[src/rtl/loom_switch_pkg.sv]
`default_nettype none
// ============================================================================
//  Module   : loom_switch_pkg
//  Brief    : Shared types, error codes and route-table indexing helper for
//             the buffered crossbar switch.
//  Revision : 1.0  initial release
// ============================================================================
package loom_switch_pkg;

    typedef logic [15:0] error_code_t;

    localparam error_code_t ERR_NONE      = 16'd0;
    localparam error_code_t ERR_MULTI_SRC = 16'd1;
    localparam error_code_t ERR_UNROUTED  = 16'd2;

    // Bit position of the (output o, input i) entry in the route table.
    function automatic int route_idx(input int o, input int i, input int num_in);
        return o * num_in + i;
    endfunction

endpackage
`default_nettype wire

[src/rtl/loom_sync_fifo.sv]
`default_nettype none
// ============================================================================
//  Module   : loom_sync_fifo
//  Brief    : Single-clock FIFO, power-of-two depth, head entry exposed
//             directly (first-word fall-through). A full FIFO ignores a push
//             even if it pops in the same cycle.
//  Revision : 1.0  initial release
// ============================================================================
module loom_sync_fifo
    import loom_switch_pkg::*;
#(
    parameter int DATA_WIDTH = 32,
    parameter int DEPTH      = 2
) (
    input  logic                  clk,
    input  logic                  rst,
    input  logic                  i_push,
    input  logic [DATA_WIDTH-1:0] i_data,
    input  logic                  i_pop,
    output logic                  o_full,
    output logic                  o_empty,
    output logic [DATA_WIDTH-1:0] o_head
);

    localparam int c_PTR_W = $clog2(DEPTH);
    localparam int c_CNT_W = $clog2(DEPTH + 1);

    logic [DATA_WIDTH-1:0] r_mem [DEPTH];
    logic [c_PTR_W-1:0]    r_wr_ptr;
    logic [c_PTR_W-1:0]    r_rd_ptr;
    logic [c_CNT_W-1:0]    r_count;

    logic w_do_push;
    logic w_do_pop;

    assign o_full    = (r_count == c_CNT_W'(DEPTH));
    assign o_empty   = (r_count == '0);
    assign o_head    = r_mem[r_rd_ptr];
    assign w_do_push = i_push & ~o_full;
    assign w_do_pop  = i_pop & ~o_empty;

    // Storage array; contents need no reset because the count gates validity.
    always_ff @(posedge clk) begin
        if (w_do_push) begin
            r_mem[r_wr_ptr] <= i_data;
        end
    end

    // Pointers wrap naturally at DEPTH; count spans 0..DEPTH.
    always_ff @(posedge clk) begin
        if (rst) begin
            r_wr_ptr <= '0;
            r_rd_ptr <= '0;
            r_count  <= '0;
        end else begin
            if (w_do_push) begin
                r_wr_ptr <= r_wr_ptr + 1'b1;
            end
            if (w_do_pop) begin
                r_rd_ptr <= r_rd_ptr + 1'b1;
            end
            if (w_do_push && !w_do_pop) begin
                r_count <= r_count + 1'b1;
            end else if (w_do_pop && !w_do_push) begin
                r_count <= r_count - 1'b1;
            end
        end
    end

endmodule
`default_nettype wire

[src/rtl/loom_switch_buffered.sv]
`default_nettype none
// ============================================================================
//  Module   : loom_switch_buffered
//  Brief    : NUM_IN x NUM_OUT crossbar with static route table, broadcast,
//             a FIFO per output and a sticky configuration-error latch.
//             Optional per-output pop counters when LOOM_SWITCH_PERF_CNT_EN
//             is defined.
//  Revision : 1.0  initial release
// ============================================================================
module loom_switch_buffered
    import loom_switch_pkg::*;
#(
    parameter int NUM_IN     = 2,
    parameter int NUM_OUT    = 2,
    parameter int DATA_WIDTH = 32,
    parameter int DEPTH      = 2,
    parameter int CNT_WIDTH  = 32
) (
    input  logic                          clk,
    input  logic                          rst,
    input  logic [NUM_IN-1:0]             in_valid,
    output logic [NUM_IN-1:0]             in_ready,
    input  logic [NUM_IN*DATA_WIDTH-1:0]  in_data,
    output logic [NUM_OUT-1:0]            out_valid,
    input  logic [NUM_OUT-1:0]            out_ready,
    output logic [NUM_OUT*DATA_WIDTH-1:0] out_data,
    input  logic [NUM_IN*NUM_OUT-1:0]     cfg_route_table,
    output logic                          error_valid,
    output logic [15:0]                   error_code
`ifdef LOOM_SWITCH_PERF_CNT_EN
    ,
    output logic [NUM_OUT*CNT_WIDTH-1:0]  perf_xfer_cnt
`endif
);

    logic [NUM_OUT-1:0]                 w_col_any;
    logic [NUM_OUT-1:0]                 w_conflict;
    logic [NUM_OUT-1:0]                 w_legal;
    logic [NUM_IN-1:0][NUM_OUT-1:0]     w_target;
    logic [NUM_IN-1:0]                  w_has_target;
    logic [NUM_OUT-1:0]                 w_push;
    logic [NUM_OUT-1:0][DATA_WIDTH-1:0] w_push_data;
    logic [NUM_OUT-1:0]                 w_full;
    logic [NUM_OUT-1:0]                 w_empty;
    logic [NUM_OUT-1:0]                 w_pop;
    logic                               w_err_multi;
    logic                               w_err_unrouted;
    logic                               r_error_valid;
    error_code_t                        r_error_code;

    // Column decode: an output is legal with exactly one source, in conflict with two or more.
    always_comb begin
        w_col_any  = '0;
        w_conflict = '0;
        for (int o = 0; o < NUM_OUT; o++) begin
            for (int i = 0; i < NUM_IN; i++) begin
                if (cfg_route_table[route_idx(o, i, NUM_IN)]) begin
                    if (w_col_any[o]) begin
                        w_conflict[o] = 1'b1;
                    end
                    w_col_any[o] = 1'b1;
                end
            end
        end
        w_legal = w_col_any & ~w_conflict;
    end

    // Ready join: an input is ready only if it has targets and none of them is full.
    always_comb begin
        w_target     = '0;
        w_has_target = '0;
        in_ready     = '0;
        for (int i = 0; i < NUM_IN; i++) begin
            for (int o = 0; o < NUM_OUT; o++) begin
                w_target[i][o] = w_legal[o] & cfg_route_table[route_idx(o, i, NUM_IN)];
            end
            w_has_target[i] = |w_target[i];
            in_ready[i]     = w_has_target[i] && ((w_target[i] & w_full) == '0);
        end
    end

    // Push steering: a legal output has a single source, so the last match is the only match.
    always_comb begin
        w_push      = '0;
        w_push_data = '0;
        for (int o = 0; o < NUM_OUT; o++) begin
            for (int i = 0; i < NUM_IN; i++) begin
                if (w_target[i][o]) begin
                    w_push[o]      = in_valid[i] & in_ready[i];
                    w_push_data[o] = in_data[i*DATA_WIDTH +: DATA_WIDTH];
                end
            end
        end
    end

    assign out_valid = ~w_empty;
    assign w_pop     = out_valid & out_ready;

    generate
        for (genvar o = 0; o < NUM_OUT; o++) begin : g_out_fifo
            loom_sync_fifo #(
                .DATA_WIDTH (DATA_WIDTH),
                .DEPTH      (DEPTH)
            ) u_fifo (
                .clk     (clk),
                .rst     (rst),
                .i_push  (w_push[o]),
                .i_data  (w_push_data[o]),
                .i_pop   (w_pop[o]),
                .o_full  (w_full[o]),
                .o_empty (w_empty[o]),
                .o_head  (out_data[o*DATA_WIDTH +: DATA_WIDTH])
            );
        end
    endgenerate

    assign w_err_multi    = |w_conflict;
    assign w_err_unrouted = |(in_valid & ~w_has_target);

    // Sticky error latch: first error wins, lower code wins within a cycle.
    always_ff @(posedge clk) begin
        if (rst) begin
            r_error_valid <= 1'b0;
            r_error_code  <= ERR_NONE;
        end else if (!r_error_valid) begin
            if (w_err_multi) begin
                r_error_valid <= 1'b1;
                r_error_code  <= ERR_MULTI_SRC;
            end else if (w_err_unrouted) begin
                r_error_valid <= 1'b1;
                r_error_code  <= ERR_UNROUTED;
            end
        end
    end

    assign error_valid = r_error_valid;
    assign error_code  = r_error_code;

`ifdef LOOM_SWITCH_PERF_CNT_EN
    generate
        for (genvar o = 0; o < NUM_OUT; o++) begin : g_perf_cnt
            logic [CNT_WIDTH-1:0] r_cnt;

            // Count pops, saturating at all-ones.
            always_ff @(posedge clk) begin
                if (rst) begin
                    r_cnt <= '0;
                end else if (w_pop[o] && (r_cnt != {CNT_WIDTH{1'b1}})) begin
                    r_cnt <= r_cnt + 1'b1;
                end
            end

            assign perf_xfer_cnt[o*CNT_WIDTH +: CNT_WIDTH] = r_cnt;
        end
    endgenerate
`endif

endmodule
`default_nettype wire

[config.mk]
export PLATFORM = ihp-sg13g2
export DESIGN_NAME = loom_switch_buffered
export DESIGN_NICKNAME = d
export VERILOG_FILES = /design/src/rtl/loom_switch_pkg.sv /design/src/rtl/loom_sync_fifo.sv /design/src/rtl/loom_switch_buffered.sv
export SDC_FILE = /design/constraint.sdc
export NUM_CORES = 1
export LEC_CHECK = 0
export BUFFER_PORTS_ARGS = -buffer_cell sg13g2_buf_4
export CORE_AREA = 25 25 215 171
export DETAILED_ROUTE_END_ITERATION = 12
export DIE_AREA = 0 0 240 196
export PLACE_DENSITY = 0.77
export SETUP_SLACK_MARGIN = 0.2
export SLEW_MARGIN = 5
export SYNTH_ARGS = -nofsm -noshare
export SYNTH_HDL_FRONTEND = slang
export SYNTH_SLANG_ARGS = --single-unit
[constraint.sdc]
create_clock -name clk -period 1.3 [get_ports clk]
set_input_delay 0.065 -clock clk [delete_from_list [all_inputs] [get_ports clk]]
set_output_delay 0.065 -clock clk [all_outputs]
set_load 0.02 [all_outputs]
[ihp-sg13g2_excerpts/config.mk]
# From ihp-sg13g2/config.mk (excerpt)
# A value set with ?= is a default, which the design's own settings replace.
export DONT_USE_CELLS += \
sg13g2_lgcp_1 \
sg13g2_sighold \
sg13g2_slgcp_1 \
sg13g2_dfrbp_2
export IO_PLACER_V ?= Metal2
export IO_PLACER_H ?= Metal3
export CORE_MARGIN ?= 17.5
export PLACE_DENSITY ?= 0.65
export MIN_ROUTING_LAYER    ?= Metal2
export MAX_ROUTING_LAYER    ?= Metal5
[ihp-sg13g2_excerpts/tech.lef]
# From ihp-sg13g2/lef/sg13g2_tech.lef (excerpt)
LAYER Metal2
  TYPE ROUTING ;
  DIRECTION VERTICAL ;
  PITCH 0.48 ;
  WIDTH 0.20 ;
END Metal2
LAYER Metal3
  TYPE ROUTING ;
  DIRECTION HORIZONTAL ;
  PITCH 0.42 ;
  WIDTH 0.20 ;
END Metal3
LAYER Metal4
  TYPE ROUTING ;
  DIRECTION VERTICAL ;
  PITCH 0.48 ;
  WIDTH 0.20 ;
END Metal4
LAYER Metal5
  TYPE ROUTING ;
  DIRECTION HORIZONTAL ;
  PITCH 0.42 ;
  WIDTH 0.20 ;
END Metal5
# From ihp-sg13g2/lef/sg13g2_stdcell.lef (excerpt)
SITE CoreSite
  CLASS CORE ;
  SIZE 0.48 BY 3.78 ;
END CoreSite
[ihp-sg13g2_excerpts/setRC.tcl]
# From ihp-sg13g2/setRC.tcl (excerpt)
# kohm/um and pF/um, for estimates until the routed wires are extracted.
set_layer_rc -layer Metal2 -resistance 2.53519E-03 -capacitance 1.69121E-04
set_layer_rc -layer Metal3 -resistance 1.54329E-03 -capacitance 1.82832E-04
set_layer_rc -layer Metal4 -resistance 6.31424E-04 -capacitance 1.66454E-04
set_layer_rc -layer Metal5 -resistance 6.84051E-04 -capacitance 8.57431E-05
set_wire_rc -signal -resistance 2.07259E-03 -capacitance 1.73072E-04
set_wire_rc -clock -resistance 2.48603E-03 -capacitance 1.44812E-04
[ihp-sg13g2_excerpts/cells.lib]
/* Excerpt of the cell library that the flow read, with its values unchanged. It holds, for a
   selection of cell families, the type with the most total area after synthesis (run 1). Some cells
   of the worst setup path after synthesis (run 1) are included. Some of that path's arcs have their
   delay table, with only the index points near the path's slews and loads. Of an arc's conditions,
   only those that set its delay on the path are kept. Other cells, attributes and tables are
   omitted. */
/* ihp-sg13g2/lib/sg13g2_stdcell_typ_1p20V_25C.lib */
library (sg13g2_stdcell_typ_1p20V_25C) {
  delay_model : table_lookup;
  capacitive_load_unit (1,pf);
  leakage_power_unit : "1pW";
  time_unit : "1ns";
  voltage_unit : "1V";
  nom_temperature : 25;
  nom_voltage : 1.2;
  operating_conditions (sg13g2_stdcell_typ_1p20V_25C) {
    process : 1;
    temperature : 25;
    voltage : 1.2;
  }
  lu_table_template (TIMING_DELAY_7x7ds1) {
    variable_1 : input_net_transition;
    variable_2 : total_output_net_capacitance;
  }
  cell (sg13g2_a21o_1) {
    area : 12.7008;
    cell_leakage_power : 158.296;
    pin (X) {
      direction : "output";
      function : "((A1*A2)+B1)";
      max_capacitance : 0.3;
    }
    pin (A1) {
      direction : "input";
      capacitance : 0.00271758;
    }
    pin (A2) {
      direction : "input";
      capacitance : 0.00280734;
    }
    pin (B1) {
      direction : "input";
      capacitance : 0.00263163;
    }
  }
  cell (sg13g2_and2_1) {
    area : 9.072;
    cell_leakage_power : 137.61;
    pin (X) {
      direction : "output";
      function : "(A*B)";
      max_capacitance : 0.3;
    }
    pin (A) {
      direction : "input";
      capacitance : 0.00254256;
    }
    pin (B) {
      direction : "input";
      capacitance : 0.00253612;
    }
  }
  cell (sg13g2_and3_1) {
    area : 12.7008;
    pin (X) {
      direction : "output";
      function : "(A*B*C)";
      max_capacitance : 0.3;
      timing () {
        related_pin : "C";
        timing_sense : positive_unate;
        timing_type : combinational;
        cell_rise (TIMING_DELAY_7x7ds1) {
          index_1 ("0.0966, 0.174, 0.3294");
          index_2 ("0.001, 0.0234");
          values ( \
            "0.132, 0.208011", \
            "0.152779, 0.230248", \
            "0.18448, 0.264937" \
          );
        }
      }
    }
    pin (A) {
      direction : "input";
      capacitance : 0.00253572;
    }
    pin (B) {
      direction : "input";
      capacitance : 0.00251441;
    }
    pin (C) {
      direction : "input";
      capacitance : 0.00252248;
    }
  }
  cell (sg13g2_buf_8) {
    area : 23.5872;
    pin (X) {
      direction : "output";
      function : "A";
      max_capacitance : 2.4;
      timing () {
        related_pin : "A";
        timing_sense : positive_unate;
        timing_type : combinational;
        cell_rise (TIMING_DELAY_7x7ds1) {
          index_1 ("0.0186, 0.0966");
          index_2 ("0.001, 0.1872");
          values ( \
            "0.0558704, 0.128711", \
            "0.0936785, 0.167695" \
          );
        }
      }
    }
    pin (A) {
      direction : "input";
      capacitance : 0.00856578;
    }
  }
  cell (sg13g2_dfrbpq_1) {
    area : 48.9888;
    cell_leakage_power : 510.516;
    pin (Q) {
      direction : "output";
      function : "IQ";
      max_capacitance : 0.3;
      timing () {
        related_pin : "CLK";
        timing_sense : non_unate;
        timing_type : rising_edge;
        cell_rise (TIMING_DELAY_7x7ds1) {
          index_1 ("0.0186, 0.0966");
          index_2 ("0.001, 0.0234, 0.039");
          values ( \
            "0.156312, 0.221556, 0.264872", \
            "0.193883, 0.259702, 0.303134" \
          );
        }
      }
    }
    pin (CLK) {
      direction : "input";
      capacitance : 0.00276968;
    }
    pin (D) {
      direction : "input";
      capacitance : 0.00141962;
    }
    pin (RESET_B) {
      direction : "input";
      capacitance : 0.00508666;
    }
    ff (IQ,IQN) {
      clear : "RESET_B'";
      clocked_on : "CLK";
      next_state : "D";
    }
  }
  cell (sg13g2_mux2_1) {
    area : 18.144;
    cell_leakage_power : 246.339;
    pin (X) {
      direction : "output";
      function : "(!S*A0)+(S*A1)";
      max_capacitance : 0.3;
      timing () {
        related_pin : "S";
        timing_sense : negative_unate;
        timing_type : combinational;
        when : "(A0 * !A1)";
        cell_fall (TIMING_DELAY_7x7ds1) {
          index_1 ("0.0186, 0.0966, 0.174");
          index_2 ("0.001, 0.0234");
          values ( \
            "0.138607, 0.204684", \
            "0.171992, 0.237997", \
            "0.193266, 0.259153" \
          );
        }
      }
    }
    pin (A0) {
      direction : "input";
      capacitance : 0.00278055;
    }
    pin (A1) {
      direction : "input";
      capacitance : 0.00288461;
    }
    pin (S) {
      direction : "input";
      capacitance : 0.00505031;
    }
  }
  cell (sg13g2_nand2b_1) {
    area : 9.072;
    pin (Y) {
      direction : "output";
      function : "!(!A_N*B)";
      max_capacitance : 0.3;
      timing () {
        related_pin : "A_N";
        timing_sense : positive_unate;
        timing_type : combinational;
        cell_rise (TIMING_DELAY_7x7ds1) {
          index_1 ("0.0186, 0.0966, 0.174");
          index_2 ("0.001, 0.0234");
          values ( \
            "0.0520899, 0.117563", \
            "0.0854411, 0.151485", \
            "0.106475, 0.173123" \
          );
        }
      }
    }
    pin (A_N) {
      direction : "input";
      capacitance : 0.00224218;
    }
    pin (B) {
      direction : "input";
      capacitance : 0.00302537;
    }
  }
  cell (sg13g2_nand3_1) {
    area : 9.072;
    pin (Y) {
      direction : "output";
      function : "!(A*B*C)";
      max_capacitance : 0.3;
      timing () {
        related_pin : "C";
        timing_sense : negative_unate;
        timing_type : combinational;
        cell_fall (TIMING_DELAY_7x7ds1) {
          index_1 ("0.0186, 0.0966");
          index_2 ("0.001, 0.0234, 0.039");
          values ( \
            "0.0571511, 0.192513, 0.285443", \
            "0.0828929, 0.223763, 0.317191" \
          );
        }
      }
    }
    pin (A) {
      direction : "input";
      capacitance : 0.00287977;
    }
    pin (B) {
      direction : "input";
      capacitance : 0.00300949;
    }
    pin (C) {
      direction : "input";
      capacitance : 0.00297917;
    }
  }
  cell (sg13g2_o21ai_1) {
    area : 9.072;
    pin (Y) {
      direction : "output";
      function : "!((A1+A2)*B1)";
      max_capacitance : 0.3;
      timing () {
        related_pin : "A2";
        timing_sense : negative_unate;
        timing_type : combinational;
        cell_rise (TIMING_DELAY_7x7ds1) {
          index_1 ("0.0186, 0.0966, 0.174");
          index_2 ("0.001, 0.0234");
          values ( \
            "0.0584838, 0.216364", \
            "0.0878974, 0.251992", \
            "0.108542, 0.286795" \
          );
        }
      }
    }
    pin (A1) {
      direction : "input";
      capacitance : 0.00337155;
    }
    pin (A2) {
      direction : "input";
      capacitance : 0.0033406;
    }
    pin (B1) {
      direction : "input";
      capacitance : 0.00320963;
    }
  }
}
* After elaboration in Yosys (flattened, before gate mapping) *
Memories as Yosys holds them, arrays and structs flattened. A register that Yosys moved wholly into a read port is not among the register bits.
Cells that the tools add are included.

word-level totals
  bits in registers = 25
  memory bits (writable) = 128
  output and inout port bits = 85
  memories kept = 2
  word-level logic and storage cells = 98
  input bits = 74

memories
  name                        depth  bits a word  rd ports  clocked after Yosys merged registers in  write ports  RTL line              text
  g_out_fifo[0].u_fifo.r_mem  2      32           1         1                                        1            loom_sync_fifo.sv:28  logic [DATA_WIDTH-1:0] r_mem [DEPTH];
  g_out_fifo[1].u_fifo.r_mem  2      32           1         1                                        1            loom_sync_fifo.sv:28

cells by class
  reductions and logical operators = 22
  equality and inequality tests = 2
  bitwise logic cells = 23
  muxes and demuxes = 33
  $add $sub $neg = 8

operators with widths
  cell                                               number
  2-to-1 mux 32 bit                                  4
  2-to-1 mux 16 bit                                  2
  2-to-1 mux 1 bit                                   23
  AND 1 bit                                          10
  AND 2 bit                                          5
  logical NOT 2 bit                                  4
  2-to-1 mux 2 bit                                   4
  OR reduction 2 bit                                 4
  logical AND 1 bit                                  6
  inverter 2 bit                                     3
  nonzero test 2 bit                                 3
  inverter 1 bit                                     5
  adder 1 bit (second input constant)                4
  adder 2 x 1 -> 2 bit (second input constant)       2
  == test 2 bit (second input constant)              2
  logical NOT 1 bit                                  4
  subtractor 2 x 1 -> 2 bit (second input constant)  2
  AND reduction 2 bit                                1

* Logic depth before layout (Yosys ltp) *
Gate-level depths: netlist (run 1).

  depth after elaboration = 17
  gate-level depth with buffers = 9

* Cells and area by module *
Synthesis (run 1) repeated with hierarchy kept, for this count alone.

second synthesis, totals
  cells, all modules = 606
  area, all modules = 13106.5 µm²

modules (own cells, without submodules)
  module                cells each  times used  area each (µm²)  sequential area each (µm²)
  loom_sync_fifo        201         2           5532.1           3380.2
  loom_switch_buffered  204         1           2042.3           147.0

* Worst setup path before layout (run 1) *
OpenSTA, ideal clock, no wires.

  path type = register -> register
  from = register g_out_fifo[0].u_fifo.r_count[0]
  to = memory g_out_fifo[0].u_fifo.r_mem[1][10]
  slack = 0.064 ns
  period minus slack after synthesis = 1.236 ns
  arrival = 1.114 ns
  stages on the path, launching flop included = 8
  path through = dfrbpq_1 -> nand2b_1 -> nand3_1 -> o21ai_1 -> and3_1 -> buf_8 -> buf_8 -> mux2_1

between the ends
  word-level cells in the longest chain between the ends = 10

RTL lines
  element                                   RTL line                    text
  start: declaration                        loom_sync_fifo.sv:31        logic [c_CNT_W-1:0] r_count;
  start signal: assignment                  loom_sync_fifo.sv:63        r_count <= r_count + 1'b1;
  start signal: assignment                  loom_sync_fifo.sv:65        r_count <= r_count - 1'b1;
  == test 2 bit *                           loom_sync_fifo.sv:36        assign o_full = (r_count == c_CNT_W'(DEPTH));
  AND 2 bit                                 loom_switch_buffered.sv:78  in_ready[i] = w_has_target[i] && ((w_target[i] & w_full) == '0);
  logical NOT 2 bit                         loom_switch_buffered.sv:78
  logical AND 1 bit                         loom_switch_buffered.sv:78
  AND 1 bit                                 loom_switch_buffered.sv:89  w_push[o] = in_valid[i] & in_ready[i];
  2-to-1 mux 1 bit (2 in series)            loom_switch_buffered.sv:88  if (w_target[i][o]) begin
  AND 1 bit *                               loom_sync_fifo.sv:39        assign w_do_push = i_push & ~o_full;
  2-to-1 mux 1 bit *                        loom_sync_fifo.sv:44        if (w_do_push) begin
  2-to-1 mux 1 bit (not written as such) *  loom_sync_fifo.sv:45        r_mem[r_wr_ptr] <= i_data;
  end: declaration                          loom_sync_fifo.sv:28

Every way passes the cells marked *; elsewhere a longest branch is shown, timed or not.

* Final worst setup path (run 1) *
  from = register g_out_fifo[0].u_fifo.r_count[0]
  to = memory g_out_fifo[0].u_fifo.r_mem[1][5]

The elaborated chain is that of the path after synthesis.

* The excerpt's cells in the synthesized netlist (run 1) *
instances and area
  cell type                      number  area (µm²)
  dfrbpq_1                       141     6907.4
  mux2_1                         194     3519.9
  a21o_1                         65      825.6
  and2_1                         68      616.9
  buf_8                          9       212.3
  nand3_1                        8       72.6
  and3_1                         5       63.5
  nand2b_1                       5       45.4
  o21ai_1                        2       18.1
  types not in the excerpt (18)  111     976.0
  all cells                      608     13257.7

* Worst setup path after synthesis (run 1), arc by arc *
OpenSTA, ideal clock, no wires.

start of the path
  path type = register -> register
  clock arrival at the launching flip-flop = 0.0000 ns

arc by arc
  cell type  timing arc  transitions   input transition (ns)  load (pF)  arc delay (ns)  arrival at the output (ns)
  dfrbpq_1   CLK to Q    rise to rise  0.0000                 0.0188     0.1990          0.1990
  nand2b_1   A_N to Y    rise to rise  0.0853                 0.0113     0.1110          0.3100
  nand3_1    C to Y      rise to fall  0.0637                 0.0085     0.1183          0.4283
  o21ai_1    A2 to Y     fall to rise  0.0953                 0.0144     0.1858          0.6141
  and3_1     C to X      rise to rise  0.1810                 0.0087     0.1809          0.7950
  buf_8      A to X      rise to rise  0.0557                 0.0363     0.0878          0.8828
  buf_8      A to X      rise to rise  0.0330                 0.0510     0.0824          0.9652
  mux2_1     S to X      rise to fall  0.0391                 0.0014     0.1486          1.1138

at the end point
  arrival = 1.1138 ns
  required time = 1.1782 ns
  slack = 0.0644 ns

==> results.py, run 1 <==
metrics = {
    "floorplanning": {
        "row_count": 38,
        "die_height_um": 196,
        "start_util_pct": 48.8,
        "dieArea_mm2": 0.0470,
        "die_x_um": 240,
        "n_tap_cell": 0,
        "io_pins": 159,
        "design.core.area_mm2": 0.0272,
    },
    "timing": {
        "max_slew_margin_pct": 90.7,
        "slew_viol_final": 0,
        "worst_slew_pin_slew_ns": 0.234,
        "setup_violations": 21,
        "fin_crit_ns": 1.33,
        "finalHoldViolations": 0,
        "rsz0062_at_grt": "yes",
        "whs_ns": 0.0186,
        "drv_fanout": 1,
        "min_period_over_period_pct": 102,
        "finClkSkew_ns": 0.00673,
        "timing.final.ws_setup_ns": -0.0269,
        "fmax_ghz": 0.754,
    },
    "placed_design": {
        "dp_cells": 919,
        "postPlaceCellArea_mm2": 0.0166,
        "gp_congestion": 0.578,
        "pre_cts_slack_ns": -0.0718,
        "portBuffers": 144,
        "place_hpwl_um": 23100,
    },
    "power_and_ir_drop": {
        "irDropWorstVdd_v": 0.0214,
        "p_leak_nw": 646,
        "power_density_mw_per_mm2": 766,
    },
    "critical_path": {
        "path_cells": "nand2b_2, nand3_1, o21ai_1, and3_2, buf_8, buf_16, mux2_1",
        "crit_start": "g_out_fifo[0].u_fifo.r_count[0]",
        "reg2reg_from": "g_out_fifo[0].u_fifo.r_count[0]",
        "worstSetupPathType": "reg -> reg",
        "cp-end-kind": "register",
        "path_max_fanout": 8,
        "critPathLaunchType": "register",
        "r2r_end": "g_out_fifo[0].u_fifo.r_mem[1][5]",
        "cp_slowest_cell": "and3_2",
        "slowest_delay_ns": 0.21,
        "r2r_cells": 7,
        "cp-endpoint": "g_out_fifo[0].u_fifo.r_mem[1][5]",
        "r2r_setup_slack_ns": -0.03,
        "critical_path_arrival_ns": 1.57,
        "required_ns": 1.54,
    },
    "global_route": {
        "grt_pass1_vias": 6314,
        "antenna_found_initial": 0,
        "grt_pass1_wl_um": 47100,
        "overflow": 0,
        "track_usage_pct": 8.76,
        "grt_max_degree": 17,
    },
    "drt": {
        "viasPerCell": 5.46,
        "drc_errors": 0,
        "detail_route.wirelength_um": 32700,
        "firstDrtPassIters": 4,
        "vias": 5778,
        "drtIter0Drc": 300,
        "ant_nets": 0,
        "wl_per_cell_um": 30.8,
    },
    "min_path": {
        "whs_path_depth": 3,
        "hold_class": "in -> reg",
    },
    "synthesis": {
        "synth_flop_cell": "dfrbpq_1",
        "synthCells": 608,
        "avgSynthCellArea_um2": 21.8,
        "synth_top_cell_by_area": "dfrbpq_1",
        "ys_types": 27,
        "syn_area_mm2": 0.0133,
        "synth-seq-cells": 141,
        "yosys_warnings": 1,
        "synthTopCellsByArea": "dfrbpq_1, mux2_1, a21o_1",
        "netlist.area_leader.share_pct": 52.1,
        "yosysMostFrequentCell": "mux2_1",
        "synthTopCellsByCount": "mux2_1, dfrbpq_1, and2_1",
        "ys_seq_area_share_pct": 52.1,
    },
    "layout": {
        "stdcell_area_mm2": 0.0210,
        "multi_input_area_mm2": 0.00576,
        "fillCellCount": 957,
        "instances_no_fill": 1059,
        "seqCellArea_mm2": 0.00692,
        "area_delta_synth_final_pct": 58.1,
        "diodes": 0,
        "drive_above_1_share_pct": 27.5,
        "final_nets": 1122,
    },
    "clock_tree": {
        "clkTransAtPathRegs_ns": 0.03,
        "cts_buffer_depth": 3,
        "cts_root_buf": "buf_8",
        "clock_latency_ns": 0.37,
        "clock_sinks": 141,
        "cts_tree": "done",
        "htreeDepth": 5,
        "cts_buffers": 49,
    },
    "status": {
        "status": "complete, but fails checks",
        "violations": "max-fanout violations, negative setup slack",
    },
    "run": {
        "timing.max_cap.violations": 0,
    },
}
[per-layer routing]
metal   GRT usage, %  wire [µm]
Metal5             0          0
Metal4             0        597
Metal3          14.3      14100
Metal2          21.4      17900
[worst min-delay path by stage]
stage                       startpoint                                end  slack (ns)
after floorplan           out_ready[0]    g_out_fifo[0].u_fifo.r_count[1]        0.20
after global placement             rst                      error_code[1]        0.23
after detailed placement           rst                      error_code[1]        0.24
after CTS                  in_data[62]  g_out_fifo[0].u_fifo.r_mem[0][30]      0.0009
after global routing       in_data[14]  g_out_fifo[0].u_fifo.r_mem[1][14]      -0.003
final                      in_data[21]  g_out_fifo[0].u_fifo.r_mem[1][21]        0.02
[cell type report]
| type | count | area share, % |
|---|---|---|
| Timing Repair Buffer | 294 | 26.5 |
| Tie cell | 155 | 5.37 |
| Multi-Input combinational cell | 404 | 27.5 |
| Clock buffer | 49 | 7.18 |
| Sequential cell | 141 | 33.0 |
| Inverter | 3 | 0.0779 |
| Clock inverter | 13 | 0.338 |
[cell usage in the layout (no fill, tap or decap), drive strengths merged]
cell type	count
dlygate4sd3	20
nor3	4
nor2	12
nor4	2
mux2	194
and3	5
tielo	14
buf	323
tiehi	141
or2	2
nand3b	1
nand2	8
nand4	2
a21o	65
a21oi	11
nand2b	5
o21ai	2
xor2	3
dfrbpq	141
inv	16
a22oi	4
nand3	8
nor2b	8
and2	68
[through the flow]
stage	utilization, %	power, mW	setup TNS (ns)
after floorplan	-	8.90	0
after global placement	61.1	9.87	0
after detailed placement	61.1	9.95	-0.962
after CTS	72.9	15.5	0
after global routing	77.1	16.6	-4.83
final	77.1	16.0	-0.197
[critical path: cells and delay by family (launching register included)]
| kind | cells | cell delay (ns) |
|---|---|---|
| compound gates | 1 | 0.20 |
| buf+inv | 2 | 0.18 |
| flops | 1 | 0.19 |
| mux | 1 | 0.16 |
| simple gates | 3 | 0.46 |
[cells by family (layout without fill, tap and decap cells)]
family | Yosys count | in the layout | synth area share [%]
DFF | 141 | 141 | 52.1
AOI/OAI and AO/OA | 82 | 82 | 7.44
other | 2 | 155 | 0.109
buffers and inverters | 61 | 359 | 4.94
and+or+nand+nor | 125 | 125 | 8.53
xor gates and xnor gates | 3 | 3 | 0.328
muxes | 194 | 194 | 26.6
[state kept, by name, summed over array words and instances, names as in the netlist, named ones only]
register	cells
error_code	2
g_out_fifo.u_fifo.r_mem	128
g_out_fifo.u_fifo.r_count	4
g_out_fifo.u_fifo.r_wr_ptr	2
g_out_fifo.u_fifo.r_rd_ptr	2
error_valid	1
[power breakdown]
part	switching (mW)	internal (mW)	total, mW
combinational	1.19	2.08	3.27
sequential	0.349	7.17	7.51
clock	1.59	3.67	5.26
total	3.12	12.9	16.0
[repair_timing]
| item | 4_1_cts | 5_1_grt |
|---|---|---|
| gates resized for setup | 87 | 117 |
| hold buffers | 18 | 2 |
| setup endpoints to repair | 193 | 200 |
| hold endpoints to repair | 31 | 2 |
| pin swaps | 10 | 8 |
| cloned | 0 | 0 |
| setup buffers | 47 | 11 |
Power figures use the tool's default switching activity.
==> inputs of run 2 (changes only) <==
--- a/config.mk
+++ b/config.mk
@@ -6,10 +6,12 @@
 export NUM_CORES = 1
 export LEC_CHECK = 0
 export BUFFER_PORTS_ARGS = -buffer_cell sg13g2_buf_4
-export CORE_AREA = 25 25 215 171
+export CELL_PAD_IN_SITES_DETAIL_PLACEMENT = 0
+export CELL_PAD_IN_SITES_GLOBAL_PLACEMENT = 1
+export CORE_AREA = 25 25 232 183
 export DETAILED_ROUTE_END_ITERATION = 12
-export DIE_AREA = 0 0 240 196
-export PLACE_DENSITY = 0.77
+export DIE_AREA = 0 0 257 208
+export PLACE_DENSITY_LB_ADDON = 0.1
 export SETUP_SLACK_MARGIN = 0.2
 export SLEW_MARGIN = 5
 export SYNTH_ARGS = -nofsm -noshare
==> run 2 against run 1 <==
  * The run still ends with max-fanout violations, negative setup slack unresolved
  * Wire length decreased by 9.0%
  * Power shrank 3.7%
  * Cell area fell by 5.0%
  * Maximum frequency down 1.2%
  * First-iteration DRC count shrank 28%
  * Critical path depth is 2 higher
  * Sequential power hardly changed
  * Register-to-register slack worse by 0.02 ns
  * Final cell count decreased by 2.3%
  * Non-clock buffer count down 24
  * Worst hold slack worse by 0.0024 ns
  * Count of clock-buffer cells in the layout unchanged
==> results.py, run 2 (synthesized netlist as in run 1, its figures left out) <==
metrics = {
    "status": {
        "status": "complete, but fails checks",
        "violations": "max-fanout violations, negative setup slack",
    },
    "layout": {
        "drive_above_1_share_pct": 25.8,
        "layout.cells.most_common": "mux2_1",
        "utilization_pct": 62.2,
        "diodes": 0,
        "layout_common_cells": "mux2_1, tiehi, buf_4",
        "final_nets": 1098,
        "area_delta_synth_final_pct": 50.1,
        "regMostFlops": "g_out_fifo.u_fifo.r_mem",
        "reg.largest.list": "g_out_fifo.u_fifo.r_mem x128, g_out_fifo.u_fifo.r_count x4",
        "largest_register_ffs": 128,
    },
    "critical_path": {
        "critical_path_arrival_ns": 1.59,
        "cp-end-kind": "register",
        "path_cells": "nand2b_1, nand3_1, buf_1, buf_1, nand3_1, and3_2, buf_16, buf_16, mux2_1",
        "critPathLaunchType": "register",
        "crit_start": "g_out_fifo[0].u_fifo.r_count[0]",
        "path_max_fanout": 8,
        "cp_slowest_cell": "and3_2",
        "required_ns": 1.54,
        "crit_buf_inv": 4,
        "reg2reg_from": "g_out_fifo[0].u_fifo.r_count[0]",
        "crit_family": "simple AND/OR/NAND/NOR gates",
        "slowest_delay_ns": 0.21,
        "worstSetupPathType": "reg -> reg",
    },
    "placed_design": {
        "gp_congestion": 0.554,
        "pre_cts_slack_ns": -0.0514,
        "portBuffers": 144,
        "place_hpwl_um": 22900,
    },
    "power_and_ir_drop": {
        "p_leak_nw": 958,
        "power_density_mw_per_mm2": 776,
        "irDropWorstVdd_v": 0.0109,
    },
    "drt": {
        "firstDrtPassIters": 5,
        "vias": 5421,
        "drtIter0Drc": 216,
        "viasPerCell": 5.24,
        "ant_nets": 0,
        "wl_per_cell_um": 28.7,
        "detail_route.wirelength_um": 29700,
        "drc_errors": 0,
    },
    "timing": {
        "slew_viol_final": 0,
        "setup_violations": 31,
        "worst_slew_pin_slew_ns": 0.278,
        "drv_fanout": 1,
        "fin_crit_ns": 1.34,
        "timing.final.ws_setup_ns": -0.0428,
        "fmax_ghz": 0.745,
        "finalHoldViolations": 0,
        "min_period_over_period_pct": 103,
        "finClkSkew_ns": 0.00532,
        "max_slew_margin_pct": 88.9,
        "rsz0062_at_grt": "yes",
    },
    "global_route": {
        "track_usage_pct": 7.42,
        "grt_max_degree": 17,
        "grt_pass1_wl_um": 44900,
        "antenna_found_initial": 0,
        "grt_pass1_vias": 6152,
        "overflow": 0,
    },
    "floorplanning": {
        "n_tap_cell": 0,
        "die_height_um": 208,
        "dieArea_mm2": 0.0535,
        "io_pins": 159,
        "design.core.area_mm2": 0.0320,
        "start_util_pct": 41.4,
        "row_count": 41,
        "die_x_um": 257,
    },
    "clock_tree": {
        "clock_sinks": 141,
        "clock_latency_ns": 0.37,
        "cts_root_buf": "buf_8",
        "cts_buffers": 49,
        "cts_tree": "done",
        "clkTransAtPathRegs_ns": 0.03,
        "htreeDepth": 5,
        "cts_buffer_depth": 3,
    },
    "min_path": {
        "hold_class": "in -> reg",
        "min_from": "in_data[20]",
    },
    "run": {
        "timing.max_cap.violations": 0,
    },
}
-- run 2: final timing paths --
kind | end | slack [ns] | cells past startpoint
max | g_out_fifo[0].u_fifo.r_mem[1][7] | -0.04 | 9
min reg2reg | error_code[1] | 0.31 | 2
min | g_out_fifo[0].u_fifo.r_mem[0][20] | 0.02 | 3
max reg2reg | g_out_fifo[0].u_fifo.r_mem[1][7] | -0.04 | 9
-- run 2: repair_timing --
action / 4_1_cts / 5_1_grt
hold buffers: 27 / 2
gates resized for setup: 49 / 62
endpoints found under the setup margin: 190 / 195
setup buffers: 19 / 11
cloned: 0 / 0
pin swaps: 9 / 9
endpoints found under the hold margin: 46 / 2
-- run 2: report_power, final --
group / switching [mW] / internal (mW) / total, mW
clock: 1.59 / 3.67 / 5.26
sequential: 0.312 / 7.16 / 7.48
combinational: 1.05 / 1.66 / 2.71
total: 2.95 / 12.5 / 15.4
-- run 2: worst min-delay path: cells and delay by family --
kind | cells | cell delay (ns)
multiplexers | 1 | 0.11
AO/OA/AOI/OAI | 1 | 0.11
buffers and inverters | 1 | 0.06
-- run 2: layer usage --
metal	global-route usage [%]	wire (µm)	part of all wire (%)	vias to the layer above
Metal1	-	-	-	2919
Metal2	18.7	16700	56	2454
Metal3	11.8	12800	43	48
Metal4	0	244	0.82	0
Metal5	0	0	0	-
-- run 2: layout make-up --
class | count | area (µm²)
timing repair buffer | 270 | 4530
sequential | 141 | 6920
clock inverter | 13 | 70.8
tie | 155 | 1120
multi-input combinational | 404 | 5740
fill | 1530 | 12100
clock buffer | 49 | 1500
inverter | 3 | 16.3
-- run 2: stage by stage --
step           instance area (µm²)  cells  hold WS (ns)  TNS (ns)  power, mW
6_report                     19900   1035        0.0162    -0.573       15.4
5_1_grt                      19900   1035       0.00151     -1.96       16.0
4_1_cts                      19100   1022      0.000276         0       15.4
3_5_place_dp                 16500    914         0.238    -0.950       9.93
3_3_place_gp                 16500    914         0.238         0       9.87
2_1_floorplan                14400    761         0.196         0       8.90
==> inputs of run 3 (changes only) <==
--- a/config.mk
+++ b/config.mk
@@ -8,12 +8,13 @@
 export BUFFER_PORTS_ARGS = -buffer_cell sg13g2_buf_4
 export CELL_PAD_IN_SITES_DETAIL_PLACEMENT = 0
 export CELL_PAD_IN_SITES_GLOBAL_PLACEMENT = 1
-export CORE_AREA = 25 25 232 183
+export CORE_AREA = 25 25 233 184
 export DETAILED_ROUTE_END_ITERATION = 12
-export DIE_AREA = 0 0 257 208
+export DIE_AREA = 0 0 258 209
 export PLACE_DENSITY_LB_ADDON = 0.1
 export SETUP_SLACK_MARGIN = 0.2
 export SLEW_MARGIN = 5
 export SYNTH_ARGS = -nofsm -noshare
 export SYNTH_HDL_FRONTEND = slang
+export SYNTH_HIERARCHICAL = 1
 export SYNTH_SLANG_ARGS = --single-unit
==> run 3 against run 2 <==
  * The flow still finishes with violations (max-fanout violations, negative setup slack)
  * Utilization is 0.89 points higher
  * Clock power is 0.8% higher
  * Sequential share of layout area is 0.67 points lower
  * Setup slack better by 0.036 ns
  * Count of clock-buffer cells in the layout stayed put
  * Sequential cell count stayed put
  * Register-to-register slack better by 0.04 ns
  * Sequential power is 2% higher
  * Power is 4.1% higher
  * Combinational power is 17% higher
  * Maximum frequency is 2.8% higher
  * Highest routed layer unchanged
==> results.py, run 3 <==
metrics = {
    "layout": {
        "layout_common_cells": "mux2_1, tiehi, dfrbpq_1",
        "drive_above_1_share_pct": 27.5,
        "final_nets": 1108,
        "reg.largest.list": "g_out_fifo.u_fifo/r_mem x128, g_out_fifo.u_fifo/r_count x4",
        "instances_no_fill": 1045,
        "area_delta_synth_final_pct": 54.7,
        "largest_register_ffs": 128,
        "layout.cells.most_common": "mux2_1",
        "utilization_pct": 63.1,
        "diodes": 0,
        "regMostFlops": "g_out_fifo.u_fifo/r_mem",
    },
    "timing": {
        "slew_viol_final": 0,
        "min_period_over_period_pct": 101,
        "timing.final.ws_setup_ns": -0.00677,
        "fmax_ghz": 0.765,
        "rsz0062_at_grt": "yes",
        "finalHoldViolations": 0,
        "whs_ns": 0.0122,
        "setup_violations": 7,
        "finClkSkew_ns": 0.00767,
        "fin_crit_ns": 1.31,
        "drv_fanout": 1,
        "worst_slew_pin_slew_ns": 0.259,
        "max_slew_margin_pct": 89.7,
    },
    "power_and_ir_drop": {
        "p_total_mw": 16.1,
        "irDropWorstVdd_v": 0.0120,
        "p_leak_nw": 960,
        "power_density_mw_per_mm2": 793,
    },
    "clock_tree": {
        "cts_buffers": 49,
        "clock_latency_ns": 0.37,
        "cts_buffer_depth": 3,
        "clock_sinks": 141,
        "cts_root_buf": "buf_8",
        "cts_tree": "done",
        "clkTransAtPathRegs_ns": 0.02,
        "htreeDepth": 5,
    },
    "global_route": {
        "grt_pass1_vias": 5972,
        "track_usage_pct": 7.33,
        "antenna_found_initial": 0,
        "grt_pass1_wl_um": 44400,
        "grt_max_degree": 17,
        "overflow": 0,
    },
    "critical_path": {
        "required_ns": 1.55,
        "critPathLaunchType": "register",
        "r2r_end": "g_out_fifo[1].u_fifo/r_mem[0][3]",
        "r2r_setup_slack_ns": -0.007,
        "critical_path_arrival_ns": 1.55,
        "worstSetupPathType": "reg -> reg",
        "cp-end-kind": "register",
        "cp-endpoint": "g_out_fifo[1].u_fifo/r_mem[0][3]",
        "crit_start": "g_out_fifo[0].u_fifo/r_count[0]",
        "path_max_fanout": 8,
        "r2r_cells": 10,
        "reg2reg_from": "g_out_fifo[0].u_fifo/r_count[0]",
    },
    "synthesis": {
        "yosysMostFrequentCell": "mux2_1",
        "ys_seq_area_share_pct": 52.7,
        "synthTopCellsByCount": "mux2_1, dfrbpq_1, inv_1",
        "synth_flop_cell": "dfrbpq_1",
        "synthTopCellsByArea": "dfrbpq_1, mux2_1, a22oi_1",
        "yosys_warnings": 5,
        "avgSynthCellArea_um2": 21.6,
        "synthCells": 606,
        "syn_area_mm2": 0.0131,
        "synth-seq-cells": 141,
        "netlist.area_leader.share_pct": 52.7,
        "ys_types": 31,
        "synth_top_cell_by_area": "dfrbpq_1",
    },
    "floorplanning": {
        "die_height_um": 209,
        "n_tap_cell": 0,
        "start_util_pct": 40.8,
        "design.core.area_mm2": 0.0321,
        "dieArea_mm2": 0.0539,
        "io_pins": 159,
        "die_x_um": 258,
        "row_count": 41,
    },
    "drt": {
        "ant_nets": 0,
        "drc_errors": 0,
        "detail_route.wirelength_um": 30300,
        "wl_per_cell_um": 29.0,
        "drtIter0Drc": 319,
        "viasPerCell": 5.20,
        "firstDrtPassIters": 4,
        "vias": 5437,
    },
    "placed_design": {
        "portBuffers": 144,
        "place_hpwl_um": 23000,
        "dp_cells": 924,
        "gp_congestion": 0.564,
    },
    "min_path": {
        "hold_class": "in -> reg",
    },
    "status": {
        "status": "complete, but fails checks",
        "violations": "max-fanout violations, negative setup slack",
    },
    "run": {
        "timing.max_cap.violations": 0,
    },
}
==> run 3: changes by cell type after synthesis, moves of 4 or more <==
cell	previous run	this run
inv_1	3	72
and2_1	68	2
a22oi_1	4	68
a21o_1	65	3
buf_1	37	22
buf_8	9	17
nand2_1	8	1
nand3b_1	1	8
mux2_1	194	190
mux2_2	0	4
nand3_1	8	4
==> run 3: metrics by stage <==
| stage | instance area [µm²] | setup WS, ns | setup TNS, ns |
|---|---|---|---|
| 2_1_floorplan | 14300 | -0.144 | -4.95 |
| 3_3_place_gp | 16400 | -0.0371 | -0.928 |
| 3_5_place_dp | 16400 | -0.0422 | -1.34 |
| 4_1_cts | 19900 | -0.0300 | -0.499 |
| 5_1_grt | 20300 | -0.116 | -8.27 |
| 6_report | 20300 | -0.00677 | -0.0209 |
==> run 3: what timing repair did <==
action | CTS | global route
endpoints found under the setup margin | 195 | 198
hold endpoints to repair | 43 | 0
gates resized for setup | 134 | 37
setup buffers | 21 | 12
hold buffers | 26 | 0
pin swaps | 4 | 2
==> run 3: kinds of logic after synthesis <==
| group | share of synthesized area (%) |
|---|---|
| multiplexers | 26.9 |
| buffers and inverters | 8.79 |
| flip-flops | 52.7 |
| AND/OR/NAND/NOR | 4.06 |
| XOR/XNOR | 0.221 |
| AO/OA/AOI/OAI | 7.10 |
| other | 0.221 |
==> run 3: layout make-up <==
| type | count | area [µm²] |
|---|---|---|
| Clock inverter | 13 | 70.8 |
| Inverter | 74 | 417 |
| Tie cell | 155 | 1120 |
| Multi-Input combinational cell | 335 | 5070 |
| Clock buffer | 49 | 1500 |
| Fill cell | 1539 | 11900 |
| Timing Repair Buffer | 278 | 5180 |
| Sequential cell | 141 | 6910 |
==> run 3: metal layers <==
metal	wire length [µm]	GRT usage [%]
Metal5	0	0
Metal4	263	0
Metal3	12800	11.5
Metal2	17300	18.4
==> run 3: worst min-delay path by stage <==
stage | from | to | slack [ns] | depth (start not counted)
5_1_grt | in_data[26] | g_out_fifo[1].u_fifo/r_mem[1][26] | 0.004 | 4
2_1_floorplan | rst | g_out_fifo[0].u_fifo/r_count[0] | 0.12 | 1
4_1_cts | in_data[7] | g_out_fifo[0].u_fifo/r_mem[0][7] | 0.0007 | 4
3_5_place_dp | rst | error_valid | 0.23 | 2
3_3_place_gp | rst | error_valid | 0.23 | 2
6_report | in_data[52] | g_out_fifo[0].u_fifo/r_mem[0][20] | 0.01 | 4
==> run 3: critical path: stages (launching register included) <==
cell and delay, ns:
dfrbpq_2 0.18, nand2b_2 0.09, inv_4 0.03, nand3b_1 0.06, a21oi_2 0.04, nor4_2 0.17, inv_1 0.09, nor3_2 0.13
buf_4 0.16, buf_16 0.08, mux2_1 0.15
==> run 3: power by group <==
part | switching, mW | internal (mW)
clock | 1.62 | 3.67
sequential | 0.336 | 7.27
combinational | 1.15 | 2.02
